<file path="config.mk">
export PLATFORM = ihp-sg13g2
export DESIGN_NAME = bus_mux_arb
export DESIGN_NICKNAME = d
export VERILOG_FILES = /design/src/rtl/bus_mux_arb_pkg.sv /design/src/rtl/bus_mux_arb_rr_arbiter.sv /design/src/rtl/bus_mux_arb.sv
export SDC_FILE = /design/constraint.sdc
export NUM_CORES = 1
export LEC_CHECK = 0
export ABC_CLOCK_PERIOD_IN_PS = 1800
export BUFFER_PORTS_ARGS = -buffer_cell sg13g2_buf_1
export CAP_MARGIN = 5
export CORE_UTILIZATION = 44
export DETAILED_ROUTE_END_ITERATION = 6
export MAX_ROUTING_LAYER = Metal4
export PLACE_DENSITY = 0.83
export SYNTH_ARGS = -nofsm -noshare
export SYNTH_HDL_FRONTEND = slang
export SYNTH_SLANG_ARGS = --single-unit
export TNS_END_PERCENT = 10
</file>
<file path="constraint.sdc">
create_clock -name clk -period 1.8 [get_ports clk]
set_clock_uncertainty 0.15 [all_clocks]
set_input_delay 0.09 -clock clk [delete_from_list [all_inputs] [get_ports clk]]
set_output_delay 0.09 -clock clk [all_outputs]
set_load 0.02 [all_outputs]
</file>
<file path="src/rtl/bus_mux_arb_pkg.sv">
// rtl/bus_mux_arb_pkg.sv - bus widths, arbitration mode constants and index helper for bus_mux_arb
package bus_mux_arb_pkg;

    localparam int ADDRESS_BUS_WIDTH = 16;
    localparam int DATA_BUS_WIDTH    = 32;

    localparam int ARB_FIXED = 0;
    localparam int ARB_RR    = 1;

    // Next channel index after idx, wrapping at n.
    function automatic int wrap_inc(input int idx, input int n);
        return (idx + 1 >= n) ? 0 : idx + 1;
    endfunction

endpackage

</file>
<file path="src/rtl/bus_mux_arb_rr_arbiter.sv">
// rtl/bus_mux_arb_rr_arbiter.sv - combinational fixed-priority / round-robin grant (module rr_arbiter)
module rr_arbiter
    import bus_mux_arb_pkg::*;
#(
    parameter int NUM_CH       = 4,
    parameter int CH_SEL_WIDTH = 2,
    parameter int ARB_MODE     = ARB_RR
) (
    input  logic [NUM_CH-1:0]       req,
    input  logic [CH_SEL_WIDTH-1:0] rr_ptr,
    output logic [NUM_CH-1:0]       grant,
    output logic [CH_SEL_WIDTH-1:0] grant_idx,
    output logic                    grant_any
);

    localparam int NSLOT = 1 << CH_SEL_WIDTH;

    logic [NSLOT-1:0] req_ext;
    logic [NSLOT-1:0] grant_ext;

    // Slots beyond NUM_CH are padded with zero requests so they can never win.
    assign req_ext = NSLOT'(req);
    assign grant   = grant_ext[NUM_CH-1:0];

    always_comb begin
        int base;
        int sum;
        logic [CH_SEL_WIDTH-1:0] idx;
        grant_ext = '0;
        grant_idx = '0;
        grant_any = 1'b0;
        base      = (ARB_MODE == ARB_RR) ? int'(rr_ptr) : 0;
        for (int k = 0; k < NUM_CH; k++) begin
            sum = base + k;
            if (sum >= NUM_CH) sum = sum - NUM_CH;
            idx = CH_SEL_WIDTH'(sum);
            if (!grant_any && req_ext[idx]) begin
                grant_ext[idx] = 1'b1;
                grant_idx      = idx;
                grant_any      = 1'b1;
            end
        end
    end

endmodule

</file>
<file path="src/rtl/bus_mux_arb.sv">
// rtl/bus_mux_arb.sv - NUM_CH:1 arbitrated address/data mux with one-deep output register
// Optional channel lock (in_lock port) is built when BUS_MUX_LOCK_EN is defined.
module bus_mux_arb
    import bus_mux_arb_pkg::*;
#(
    parameter int NUM_CH       = 4,
    parameter int CH_SEL_WIDTH = 2,
    parameter int ARB_MODE     = ARB_RR
) (
    input  logic                                  clk,
    input  logic                                  reset,
    input  logic [NUM_CH-1:0]                     in_valid,
`ifdef BUS_MUX_LOCK_EN
    input  logic [NUM_CH-1:0]                     in_lock,
`endif
    output logic [NUM_CH-1:0]                     in_ready,
    input  logic [NUM_CH*ADDRESS_BUS_WIDTH-1:0]   in_addr,
    input  logic [NUM_CH*DATA_BUS_WIDTH-1:0]      in_data,
    output logic                                  out_valid,
    input  logic                                  out_ready,
    output logic [ADDRESS_BUS_WIDTH-1:0]          out_addr,
    output logic [DATA_BUS_WIDTH-1:0]             out_data,
    output logic [CH_SEL_WIDTH-1:0]               out_chan
);

    localparam int AW = ADDRESS_BUS_WIDTH;
    localparam int DW = DATA_BUS_WIDTH;

    logic                    load_en;
    logic [NUM_CH-1:0]       req;
    logic [NUM_CH-1:0]       grant;
    logic [CH_SEL_WIDTH-1:0] grant_idx;
    logic                    grant_any;
    logic [CH_SEL_WIDTH-1:0] rr_ptr;
    logic [AW-1:0]           sel_addr;
    logic [DW-1:0]           sel_data;
    logic                    ptr_upd;

`ifdef BUS_MUX_LOCK_EN
    logic                    lock_valid;
    logic [CH_SEL_WIDTH-1:0] lock_ch;
    logic [NUM_CH-1:0]       lock_mask;
    logic                    lock_req;

    always_comb begin
        for (int i = 0; i < NUM_CH; i++) begin
            lock_mask[i] = (lock_ch == CH_SEL_WIDTH'(i));
        end
    end

    assign req      = lock_valid ? (in_valid & lock_mask) : in_valid;
    assign lock_req = |(grant & in_lock);
    // Pointer stays frozen across locked beats; the unlocking beat advances it.
    assign ptr_upd  = !(lock_valid && lock_req);
`else
    assign req      = in_valid;
    assign ptr_upd  = 1'b1;
`endif

    rr_arbiter #(
        .NUM_CH       (NUM_CH),
        .CH_SEL_WIDTH (CH_SEL_WIDTH),
        .ARB_MODE     (ARB_MODE)
    ) u_arb (
        .req       (req),
        .rr_ptr    (rr_ptr),
        .grant     (grant),
        .grant_idx (grant_idx),
        .grant_any (grant_any)
    );

    assign load_en  = !out_valid || out_ready;
    assign in_ready = (load_en && !reset) ? grant : '0;

    always_comb begin
        sel_addr = '0;
        sel_data = '0;
        for (int i = 0; i < NUM_CH; i++) begin
            if (grant[i]) begin
                sel_addr = sel_addr | in_addr[i*AW +: AW];
                sel_data = sel_data | in_data[i*DW +: DW];
            end
        end
    end

    always_ff @(posedge clk or posedge reset) begin
        if (reset) begin
            out_valid  <= 1'b0;
            out_addr   <= '0;
            out_data   <= '0;
            out_chan   <= '0;
            rr_ptr     <= '0;
`ifdef BUS_MUX_LOCK_EN
            lock_valid <= 1'b0;
            lock_ch    <= '0;
`endif
        end else if (load_en) begin
            out_valid <= grant_any;
            if (grant_any) begin
                out_addr <= sel_addr;
                out_data <= sel_data;
                out_chan <= grant_idx;
                if (ARB_MODE == ARB_RR && ptr_upd) begin
                    rr_ptr <= CH_SEL_WIDTH'(wrap_inc(int'(grant_idx), NUM_CH));
                end
`ifdef BUS_MUX_LOCK_EN
                lock_valid <= lock_req;
                lock_ch    <= grant_idx;
`endif
            end
        end
    end

endmodule
</file>
==> results of run 1 <==
[per-layer routing]
metal | part of all wire, % | up-vias | GRT usage (%)
Metal5 | 0 | - | -
Metal4 | 20 | 0 | 5.46
Metal3 | 39 | 901 | 22.4
Metal2 | 41 | 2846 | 42.4
Metal1 | - | 2454 | -
[power groups by stage]
| stage | clock (W) | combinational, W | sequential, W |
|---|---|---|---|
| 4_1_cts | 0.000452 | 0.00127 | 0.00197 |
| 6_report | 0.000477 | 0.00148 | 0.00201 |
| 2_1_floorplan | 0 | 0.000482 | 0.00213 |
| 3_5_place_dp | 0 | 0.00106 | 0.00200 |
| 3_3_place_gp | 0 | 0.00102 | 0.00198 |
| 5_1_grt | 0.000506 | 0.00155 | 0.00202 |
[worst paths after layout]
path	endpoint	slack, ps	startpoint	depth (start not counted)
worst max-delay path	out_data[14]	-30	rr_ptr[0]	7
worst min-delay path	out_addr[5]	-10	in_addr[21]	3
worst max register to register	out_data[14]	-30	rr_ptr[0]	7
worst min register to register	out_data[22]	160	out_data[22]	2
max in group asynchronous	out_addr[1]	910	reset	4
min in group asynchronous	out_addr[0]	70	reset	2
[flip-flops by register name, summed over array words and instances, names as in the netlist]
name and count:
rr_ptr 2, out_valid 1, out_data 32, out_addr 16
out_chan 2
[critical path, stage by stage, from the launching register on]
cell and delay, ps:
dfrbpq_1 240, nand2b_1 150, a221oi_1 250, nor2_2 160, buf_2 160, buf_1 160, a221oi_1 260, a22oi_1 160
[cell type report]
type                       count  area (um2)  area share (%)
clock inverter                 3        16.3           0.151
timing repair buffer         491        5130            47.5
sequential                    53        2600            24.0
multi-input combinational    243        2580            23.9
inverter                      64         350            3.24
clock buffer                   9         131            1.21
[what timing repair did]
| item | in CTS | in global routing |
|---|---|---|
| hold buffers | 140 | 29 |
| gates resized for setup | 0 | 4 |
| setup buffers | 0 | 5 |
| endpoints found under the setup margin | 0 | 10 |
| endpoints found under the hold margin | 49 | 29 |
[logic make-up (layout without fill, tap and decap cells)]
family                 Yosys count  in the layout  share of synthesized area [%]
flip-flops                      53             53                           44.6
AO/OA/AOI/OAI                  176            176                           33.9
buffers and inverters          102            567                           11.4
AND/OR/NAND/NOR                 65             65                           9.53
multiplexers                     2              2                          0.623
[metrics by stage]
step / hold slack, ps / cells / utilization, % / power (W) / instance area [um2]
finish: -10.2 / 863 / 83.0 / 0.00396 / 10800
CTS: -70.8 / 830 / 79.1 / 0.00369 / 10300
global route: -32.5 / 863 / 83.0 / 0.00407 / 10800
global placement: 133 / 678 / 60.4 / 0.00301 / 7860
floorplan: 78.2 / 398 / - / 0.00261 / 5830
detailed placement: 138 / 678 / 60.4 / 0.00305 / 7860
[cells in the final DEF, fill, tap and decap left out, types with 4 or more instances in the layout]
master	instances
dfrbpq_1	53
nor2b_1	4
a22oi_1	79
a21oi_1	21
nand2_1	19
nor2_1	6
nand2b_1	15
inv_1	66
buf_2	10
and2_1	4
nor3_1	10
a221oi_1	44
buf_1	311
o21ai_1	32
dlygate4sd3_1	168
buf_4	10
==> impl_results.md, run 1 <==
- CP Class: reg -> reg
- Vias in the first global route: 5374
- Yosys warnings: 1
- Synth Area per Inst: 14.6 um2
- CP required: approximately 1800 ps
- Register area share after synthesis: approximately 45%
- # rows: 30
- Syn nets: a little under 600
- Max-fanout violation count: 0
- Chip height: ~150 um
- WL Metal3: 13.1 mm
- #FFs+latches synth: 53
- Detail Route Antenna Nets: 0
- Die area: between 20000 and 25000 um2
- RSZ-0062 raised after global routing: yes
- Crit path max fanout: 8
- Tmin final: between 1500 and 2000 ps
- Core Box Area: around 13000 um2
- First-pass GRT wire length: roughly 41 mm
- Failing checks: negative hold slack, negative setup slack
- Most common cell in the netlist: a22oi_1
- Yosys cell types: 20
- 1st-pass router iterations: 5
- I/O pin cnt: between 200 and 300
- Commonest cells post-synth: a22oi_1, inv_1, dfrbpq_1
- Final wirelength: roughly 33 mm
- Antenna violations before repair: 0
- Clk sink count: 53
- Placement Setup Slack: ~190 ps
- Area Growth Syn to Fin: 85.3%
- Startpoint types: flip-flop
- DR vias/cell: around 7.2
- DRT iter0 DRCs: around 1000
- Fillcell total: between 400 and 500
- Setup violators final: 3
- Wire length on Metal2: between 10 and 15 mm
- HPWL after detailed placement: 17.3 mm
- Clock slew at reported path FFs: approximately 50 ps
- # H-tree levels: 3
- Tap Cells: 0
- CTS tree: done
- Primary FF master, synth: dfrbpq_1
- Combinational share of power: a little under two fifths
- Global placer's final weighted congestion: roughly 0.74
- NetSw: between 0.001 and 0.0015 W
- Hold Worst Slack: -10.2 ps
- Top cell type's share of synthesized area: 44.6%
- DR WL Metal4: ~6.6 mm
- Clock Latency Late Sink: approximately 250 ps
- Fmax: about 550 MHz
- CP Data Arrival Time: 1780 ps
- CTS Buffer Depth: 2
- Run status: finished with violations
- IO Port Bufs: about 250
- Slack of the critical path: -30.5 ps
- Post-route setup TNS: -44.9 ps
- Switching share of power: between 30% and 40%
- Routed len/inst: 38.7 um
- Power per cell area: 367 nW/um2
- Area contributors post-synth: dfrbpq_1, a22oi_1, a221oi_1, inv_1, o21ai_1
- Gr usage total: around a quarter
- Worst slew margin: 83.6%
- Hold Vio Cnt, Final: 6
- Via count: a little over 6000
- Sequential Power Share: between 50 and 60%
- Pin count of the biggest net entering global routing: 9
- Final net count: between 1000 and 1500
- Max Cap Viol: 0
- # diodes: 0
- P_leak: ~260 nW
- Grt total ovfl: 0
- Syn Inst Count: about 400
- Post-route DRC: 0
- Fin. max-slew vios: 0
- Internal: 0.00269 W
- Share of cells above drive strength 1: about 2.8%
- Post-synth top area cell: dfrbpq_1
- IR drop worst, VDD: 7780 uV
- Root Buffer: buf_4
- TritonCTS buffer count: 9
- Final Cycle Share: 102%
- Clock Power Share: 12.0%
- Worst min path class: in -> reg
- Slew at the pin closest to its max-slew limit: 411 ps
- Initial core utilization: between 40% and 50%
- Synth Cell Area: roughly 5800 um2
- Critical path capture point type: flip-flop
- Die width: about 150 um
No activity file was read; power rests on OpenSTA's default activity.
==> run 2: changes to the inputs <==
--- a/config.mk
+++ b/config.mk
@@ -15,4 +15,4 @@
 export SYNTH_ARGS = -nofsm -noshare
 export SYNTH_HDL_FRONTEND = slang
 export SYNTH_SLANG_ARGS = --single-unit
-export TNS_END_PERCENT = 10
+export TNS_END_PERCENT = 100
==> run 2 against run 1 <==
The run still ends with negative hold slack, negative setup slack unresolved. Register-to-register slack hardly changed. Cell area hardly changed. Final cell count did not move. Sequential share of layout area barely moved. Utilization about the same. Non-clock buffer count did not move. Worst hold slack got worse by 7.3 ps. Wire length shrank 0.17%. Count of clock-buffer cells in the layout is the same. Sequential cell count unchanged. Sequential power is essentially flat.
==> impl_results.md, run 2 (synthesis gave the netlist of run 1 again) <==
- DRT iter0 DRCs: approximately 1100
- Global placer's final weighted congestion: around 0.74
- TritonCTS buffer count: 9
- Commonest non-fill, non-tap cell in the layout: buf_1
- Final std cells w/o fill: ~860
- Top Registers: out_data x32, out_addr x16
- Commonest cells after routing, fill and taps aside: buf_1, dlygate4sd3_1, a22oi_1
- Clock slew at reported path FFs: 50 ps
- Detail Route Antenna Nets: 0
- Clk sink count: between 50 and 60
- Fin. max-slew vios: 0
- Post-route DRC: 0
- NetSw: 0.00127 W
- IR drop worst, VDD: about 8000 uV
- Vias in the first global route: approximately 5400
- Tmin final: about 1800 ps
- Placement Setup Slack: 195 ps
- Root Buffer: buf_4
- Top cell by count, worst path: a22oi_1
- Fmax: 550 MHz
- Setup violators final: 2
- Gr usage total: a little under a quarter
- Worst slew margin: 83.4%
- Internal: approximately 0.0027 W
- Initial core utilization: ~45%
- Chip height: between 150 and 200 um
- Critical path capture point type: flip-flop
- CP peak stage delay: around 420 ps
- IO Port Bufs: about 250
- Failing checks: negative hold slack, negative setup slack
- Combinational share of power: between 30% and 40%
- Final core occ: 83.0%
- CTS tree: done
- Pin count of the biggest net entering global routing: 9
- Final Cycle Share: 101%
- Power per cell area: between 300 and 400 nW/um2
- Final net count: about 1100
- Routed len/inst: about 39 um
- Antenna violations before repair: 0
- I/O pin cnt: between 200 and 300
- Crit path max fanout: 8
- # H-tree levels: 3
- Reg with most FFs: out_data
- CTS Buffer Depth: 2
- Crit path cell chain: nand2b_1 > a221oi_1 > nor2_1 > a22oi_1 > dlygate4sd3_1 > a22oi_1
- Hold Worst Slack: -17.6 ps
- Core Box Area: between 10000 and 15000 um2
- DR vias/cell: around 7
- # rows: 30
- Worst min path class: in -> reg
- Run status: finished with violations
- Slowest-stage cell, CP: dlygate4sd3_1
- Final wirelength: ~33 mm
- Tap Cells: 0
- Number of flip-flops in the largest register: 32
- CP required: 1760 ps
- Grt total ovfl: 0
- Switching share of power: between 30% and 40%
- Die width: ~150 um
- First-pass GRT wire length: slightly above 40 mm
- Max Cap Viol: 0
- Die area: roughly 23000 um2
- Slack of the critical path: -18.5 ps
- Via count: around 6000
- Area Growth Syn to Fin: 85.3%
- P_leak: between 200 and 300 nW
- Share of cells above drive strength 1: under 10%
- Startpoint types: flip-flop
- CP Class: reg -> reg
- Placed cells: 678
- Clock Latency Late Sink: roughly 250 ps
- Clock Power Share: about an eighth
- Max-fanout violation count: 0
- 1st-pass router iterations: 5
- Fillcell total: ~400
- Sequential Power Share: between 50 and 60%
- HPWL after detailed placement: around 17 mm
- Slew at the pin closest to its max-slew limit: between 400 and 500 ps
- # diodes: 0
- Hold Vio Cnt, Final: 7
- CP Data Arrival Time: between 1500 and 2000 ps
[run 2: cell count changes in the layout (fill, tap and decap cells not counted)]
cell and delta:
dfrbpq_2 +1, dfrbpq_1 -1
[run 2: routing by layer]
layer / global-route usage, % / vias up / routed length [um]
Metal5: - / - / 0
Metal4: 5.46 / 0 / 6600
Metal3: 22.4 / 893 / 13100
Metal2: 42.4 / 2836 / 13600
Metal1: - / 2449 / -
[run 2: cell type report]
type / count / area (um2) / area share (%)
Timing Repair Buffer: 491 / 5130 / 47.5
Clock buffer: 9 / 131 / 1.21
Inverter: 64 / 350 / 3.24
Clock inverter: 3 / 16.3 / 0.151
Sequential cell: 53 / 2600 / 24.1
Multi-Input combinational cell: 243 / 2580 / 23.9
[run 2: final timing paths]
check | slack [ps] | cells past startpoint | from | endpoint
min reg2reg | 160 | 2 | out_data[22] | out_data[22]
max in group asynchronous | 930 | 4 | reset | out_addr[1]
max reg2reg | -20 | 6 | rr_ptr[0] | out_data[10]
max | -20 | 6 | rr_ptr[0] | out_data[10]
min in group asynchronous | 60 | 2 | reset | out_addr[0]
min | -20 | 3 | in_addr[21] | out_addr[5]
[run 2: power groups by stage]
stage	combinational, W	sequential (W)	clock, W
after global routing	0.00155	0.00202	0.000508
after CTS	0.00127	0.00197	0.000452
after floorplan	0.000482	0.00213	0
after detailed placement	0.00106	0.00200	0
final	0.00148	0.00201	0.000477
after global placement	0.00102	0.00198	0
[run 2: critical path, delay by kind of cell, from the launching register on]
family	cells	cell delay (ps)
AND/OR/NAND/NOR	2	470
buffers and inverters	1	420
AO/OA/AOI/OAI	3	380
flip-flops	1	260
[run 2: through the flow]
stage	instance area, um2	total power (W)	hold slack, ps	TNS (ps)
floorplan	5830	0.00261	78.2	0
global placement	7860	0.00301	133	0
detailed placement	7860	0.00305	138	0
CTS	10300	0.00369	-70.8	0
global route	10800	0.00407	-32.3	-103
finish	10800	0.00396	-17.6	-22.1
[run 2: what timing repair did]
action	4_1_cts	5_1_grt
gates resized for setup	0	5
endpoints found under the hold margin	49	29
endpoints found under the setup margin	0	10
hold buffers	140	29
setup buffers	0	5
==> run 3: changes to the inputs <==
--- a/config.mk
+++ b/config.mk
@@ -6,9 +6,10 @@
 export NUM_CORES = 1
 export LEC_CHECK = 0
 export ABC_CLOCK_PERIOD_IN_PS = 1800
-export BUFFER_PORTS_ARGS = -buffer_cell sg13g2_buf_1
+export BUFFER_PORTS_ARGS = -buffer_cell sg13g2_buf_2
 export CAP_MARGIN = 5
 export CORE_UTILIZATION = 44
+export CTS_BUF_LIST = sg13g2_buf_16
 export DETAILED_ROUTE_END_ITERATION = 6
 export MAX_ROUTING_LAYER = Metal4
 export PLACE_DENSITY = 0.83
==> run 3 against run 2 <==
Register-to-register slack improved by 180 ps. Highest routed layer unchanged. Clock power rose by 130%. Combinational power fell by 18%. Sequential share of layout area rose by 3.9 points. Global-route usage fell by 6.2 points. Sequential power barely moved. Critical endpoint is now out_data[14]. Critical path depth rose by 2. The flow now finishes without violations. Wire length fell by 35%. Cell area fell by 14%.
==> impl_results.md, run 3 (synthesis gave the netlist of run 1 again) <==
- Run status: finished, final reports clean
- Switching share of power: about a quarter
- Vias in the first global route: 4369
- Reg with most FFs: out_data
- Max-fanout violation count: 0
- Commonest non-fill, non-tap cell in the layout: buf_2
- Gr usage total: approximately 17%
- Detail Route Antenna Nets: 0
- Routed len/inst: roughly 30 um
- Clock Latency Late Sink: ~160 ps
- WP depth: 8
- Hold depth: 3
- Area Growth Syn to Fin: 59.2%
- Internal: between 0.003 and 0.004 W
- DR vias/cell: 6.25
- Worst min path class: in -> reg
- NetSw: roughly 0.0011 W
- Crit path max fanout: 8
- Max Cap Viol: 0
- Startpoint types: flip-flop
- CP required: ~1700 ps
- # H-tree levels: 3
- CTS Buffer Depth: 2
- I/O pin cnt: ~250
- Slowest-stage cell, CP: dfrbpq_1
- Root Buffer: buf_16
- IR drop worst, VDD: ~8700 uV
- Commonest cells after routing, fill and taps aside: buf_2, a22oi_1, inv_1
- Sequential Power Share: 46.4%
- Global placer's final weighted congestion: roughly 0.75
- CP Data Arrival Time: 1520 ps
- Final net count: a little over 900
- 1st-pass router iterations: 4
- CTS tree: done
- Fin. max-slew vios: 0
- CP Class: reg -> reg
- Slew at the pin closest to its max-slew limit: 347 ps
- # rows: 30
- Power per cell area: ~460 nW/um2
- Hold Vio Cnt, Final: 0
- Initial core utilization: around 45%
- Die area: 22500 um2
- Clock slew at reported path FFs: around 20 ps
- Grt total ovfl: 0
- Final Cycle Share: 91.1%
- Top Family by Delay on Critical Path: buffers and inverters
- Die width: roughly 150 um
- First-pass GRT wire length: just over 30 mm
- Top Registers: out_data x32, out_addr x16
- R2r worst-path depth: 8
- Slack of the critical path: approximately 160 ps
- Share of cells above drive strength 1: 37.7%
- Post-CTS setup buffers: 0
- IO Port Bufs: about 250
- Clk sink count: 53
- Antenna violations before repair: 0
- DRT iter0 DRCs: approximately 340
- # diodes: 0
- Via count: 4508
- Final wirelength: between 20 and 25 mm
- Tap Cells: 0
- TritonCTS buffer count: 9
- Number of flip-flops in the largest register: 32
- Pin count of the biggest net entering global routing: 9
- Chip height: approximately 150 um
- Worst slew margin: between 80% and 90%
- Bufs and invs on worst path: 3
- Post-route DRC: 0
- Crit path cell chain: buf_1 > nor2_1 > a221oi_1 > nor2_1 > buf_4 > buf_1 > a22oi_1 > a22oi_1
- Core Box Area: 13000 um2
- Post-route setup TNS: 0 ps
- Fmax: approximately 600 MHz
- P_leak: around 310 nW
- CP peak stage delay: between 200 and 250 ps
- Placement Setup Slack: between 100 and 150 ps
- Combinational share of power: between 20% and 30%
- Setup violators final: 0
- Fillcell total: slightly below 600
- Clock Power Share: between 20% and 30%
- Critical path capture point type: flip-flop
- HPWL after detailed placement: ~18 mm
- RSZ-0062 raised after global routing: no
- Tmin final: 1640 ps
==> run 3: changes by cell type in the layout (fill, tap and decap cells not counted), sizes merged <==
cell / previous run / this run
dlygate4sd3: 168 / 35
buf: 332 / 323
==> run 3: metrics by stage <==
stage / utilization, % / hold slack (ps) / cells / instance area [um2] / power [W]
2_1_floorplan: - / 78.2 / 398 / 5830 / 0.00261
6_report: 71.3 / 5.33 / 721 / 9280 / 0.00429
5_1_grt: 71.3 / 2.05 / 721 / 9280 / 0.00445
3_5_place_dp: 63.7 / 138 / 674 / 8280 / 0.00315
4_1_cts: 71.3 / 0.431 / 721 / 9280 / 0.00428
3_3_place_gp: 63.7 / 137 / 674 / 8280 / 0.00310
==> run 3: layer usage <==
metal	vias up	wire, um	GRT usage (%)	share of wire, %
Metal5	-	0	-	0
Metal4	0	1410	0.675	6.5
Metal3	251	9540	18.1	44
Metal2	2093	10800	32.2	50
Metal1	2164	-	-	-
==> run 3: power groups by stage <==
stage               registers, W  logic [W]  clock network (W)
floorplan                0.00213   0.000482                  0
global placement         0.00199    0.00111                  0
detailed placement       0.00200    0.00115                  0
CTS                      0.00199    0.00120            0.00109
global route             0.00201    0.00131            0.00113
finish                   0.00199    0.00122            0.00108
==> run 3: worst paths after layout <==
| path | startpoint | to | slack, ps |
|---|---|---|---|
| worst max-delay path | rr_ptr[1] | out_data[14] | 160 |
| worst min-delay path | in_data[120] | out_data[24] | 5 |
| worst max register to register | rr_ptr[1] | out_data[14] | 160 |
| worst min register to register | out_addr[7] | out_addr[7] | 150 |
| max in group asynchronous | reset | out_data[10] | 750 |
| min in group asynchronous | reset | out_valid | 200 |
==> run 3: cell type report <==
cell class | count | area [um2] | share of cell area [%]
clock buffers | 9 | 408 | 4.40
clock inverters | 3 | 16.3 | 0.176
inverters | 64 | 350 | 3.77
multi-input cells | 243 | 2570 | 27.7
flip-flops and latches | 53 | 2600 | 28.0
repair buffers | 349 | 3330 | 35.9
==> run 3: what timing repair did <==
action | 4_1_cts | 5_1_grt
resized for setup | 0 | 1
endpoints found under the hold margin | 24 | 0
endpoints found under the setup margin | 0 | 1
hold buffers | 35 | 0
==> run 3: worst reg2reg max path: cells and delay by family, from the launching register on <==
kind | cells | stage delay (ps)
flip-flops | 1 | 220
buffers and inverters | 3 | 490
AND/OR/NAND/NOR | 2 | 300
AO/OA/AOI/OAI | 3 | 340
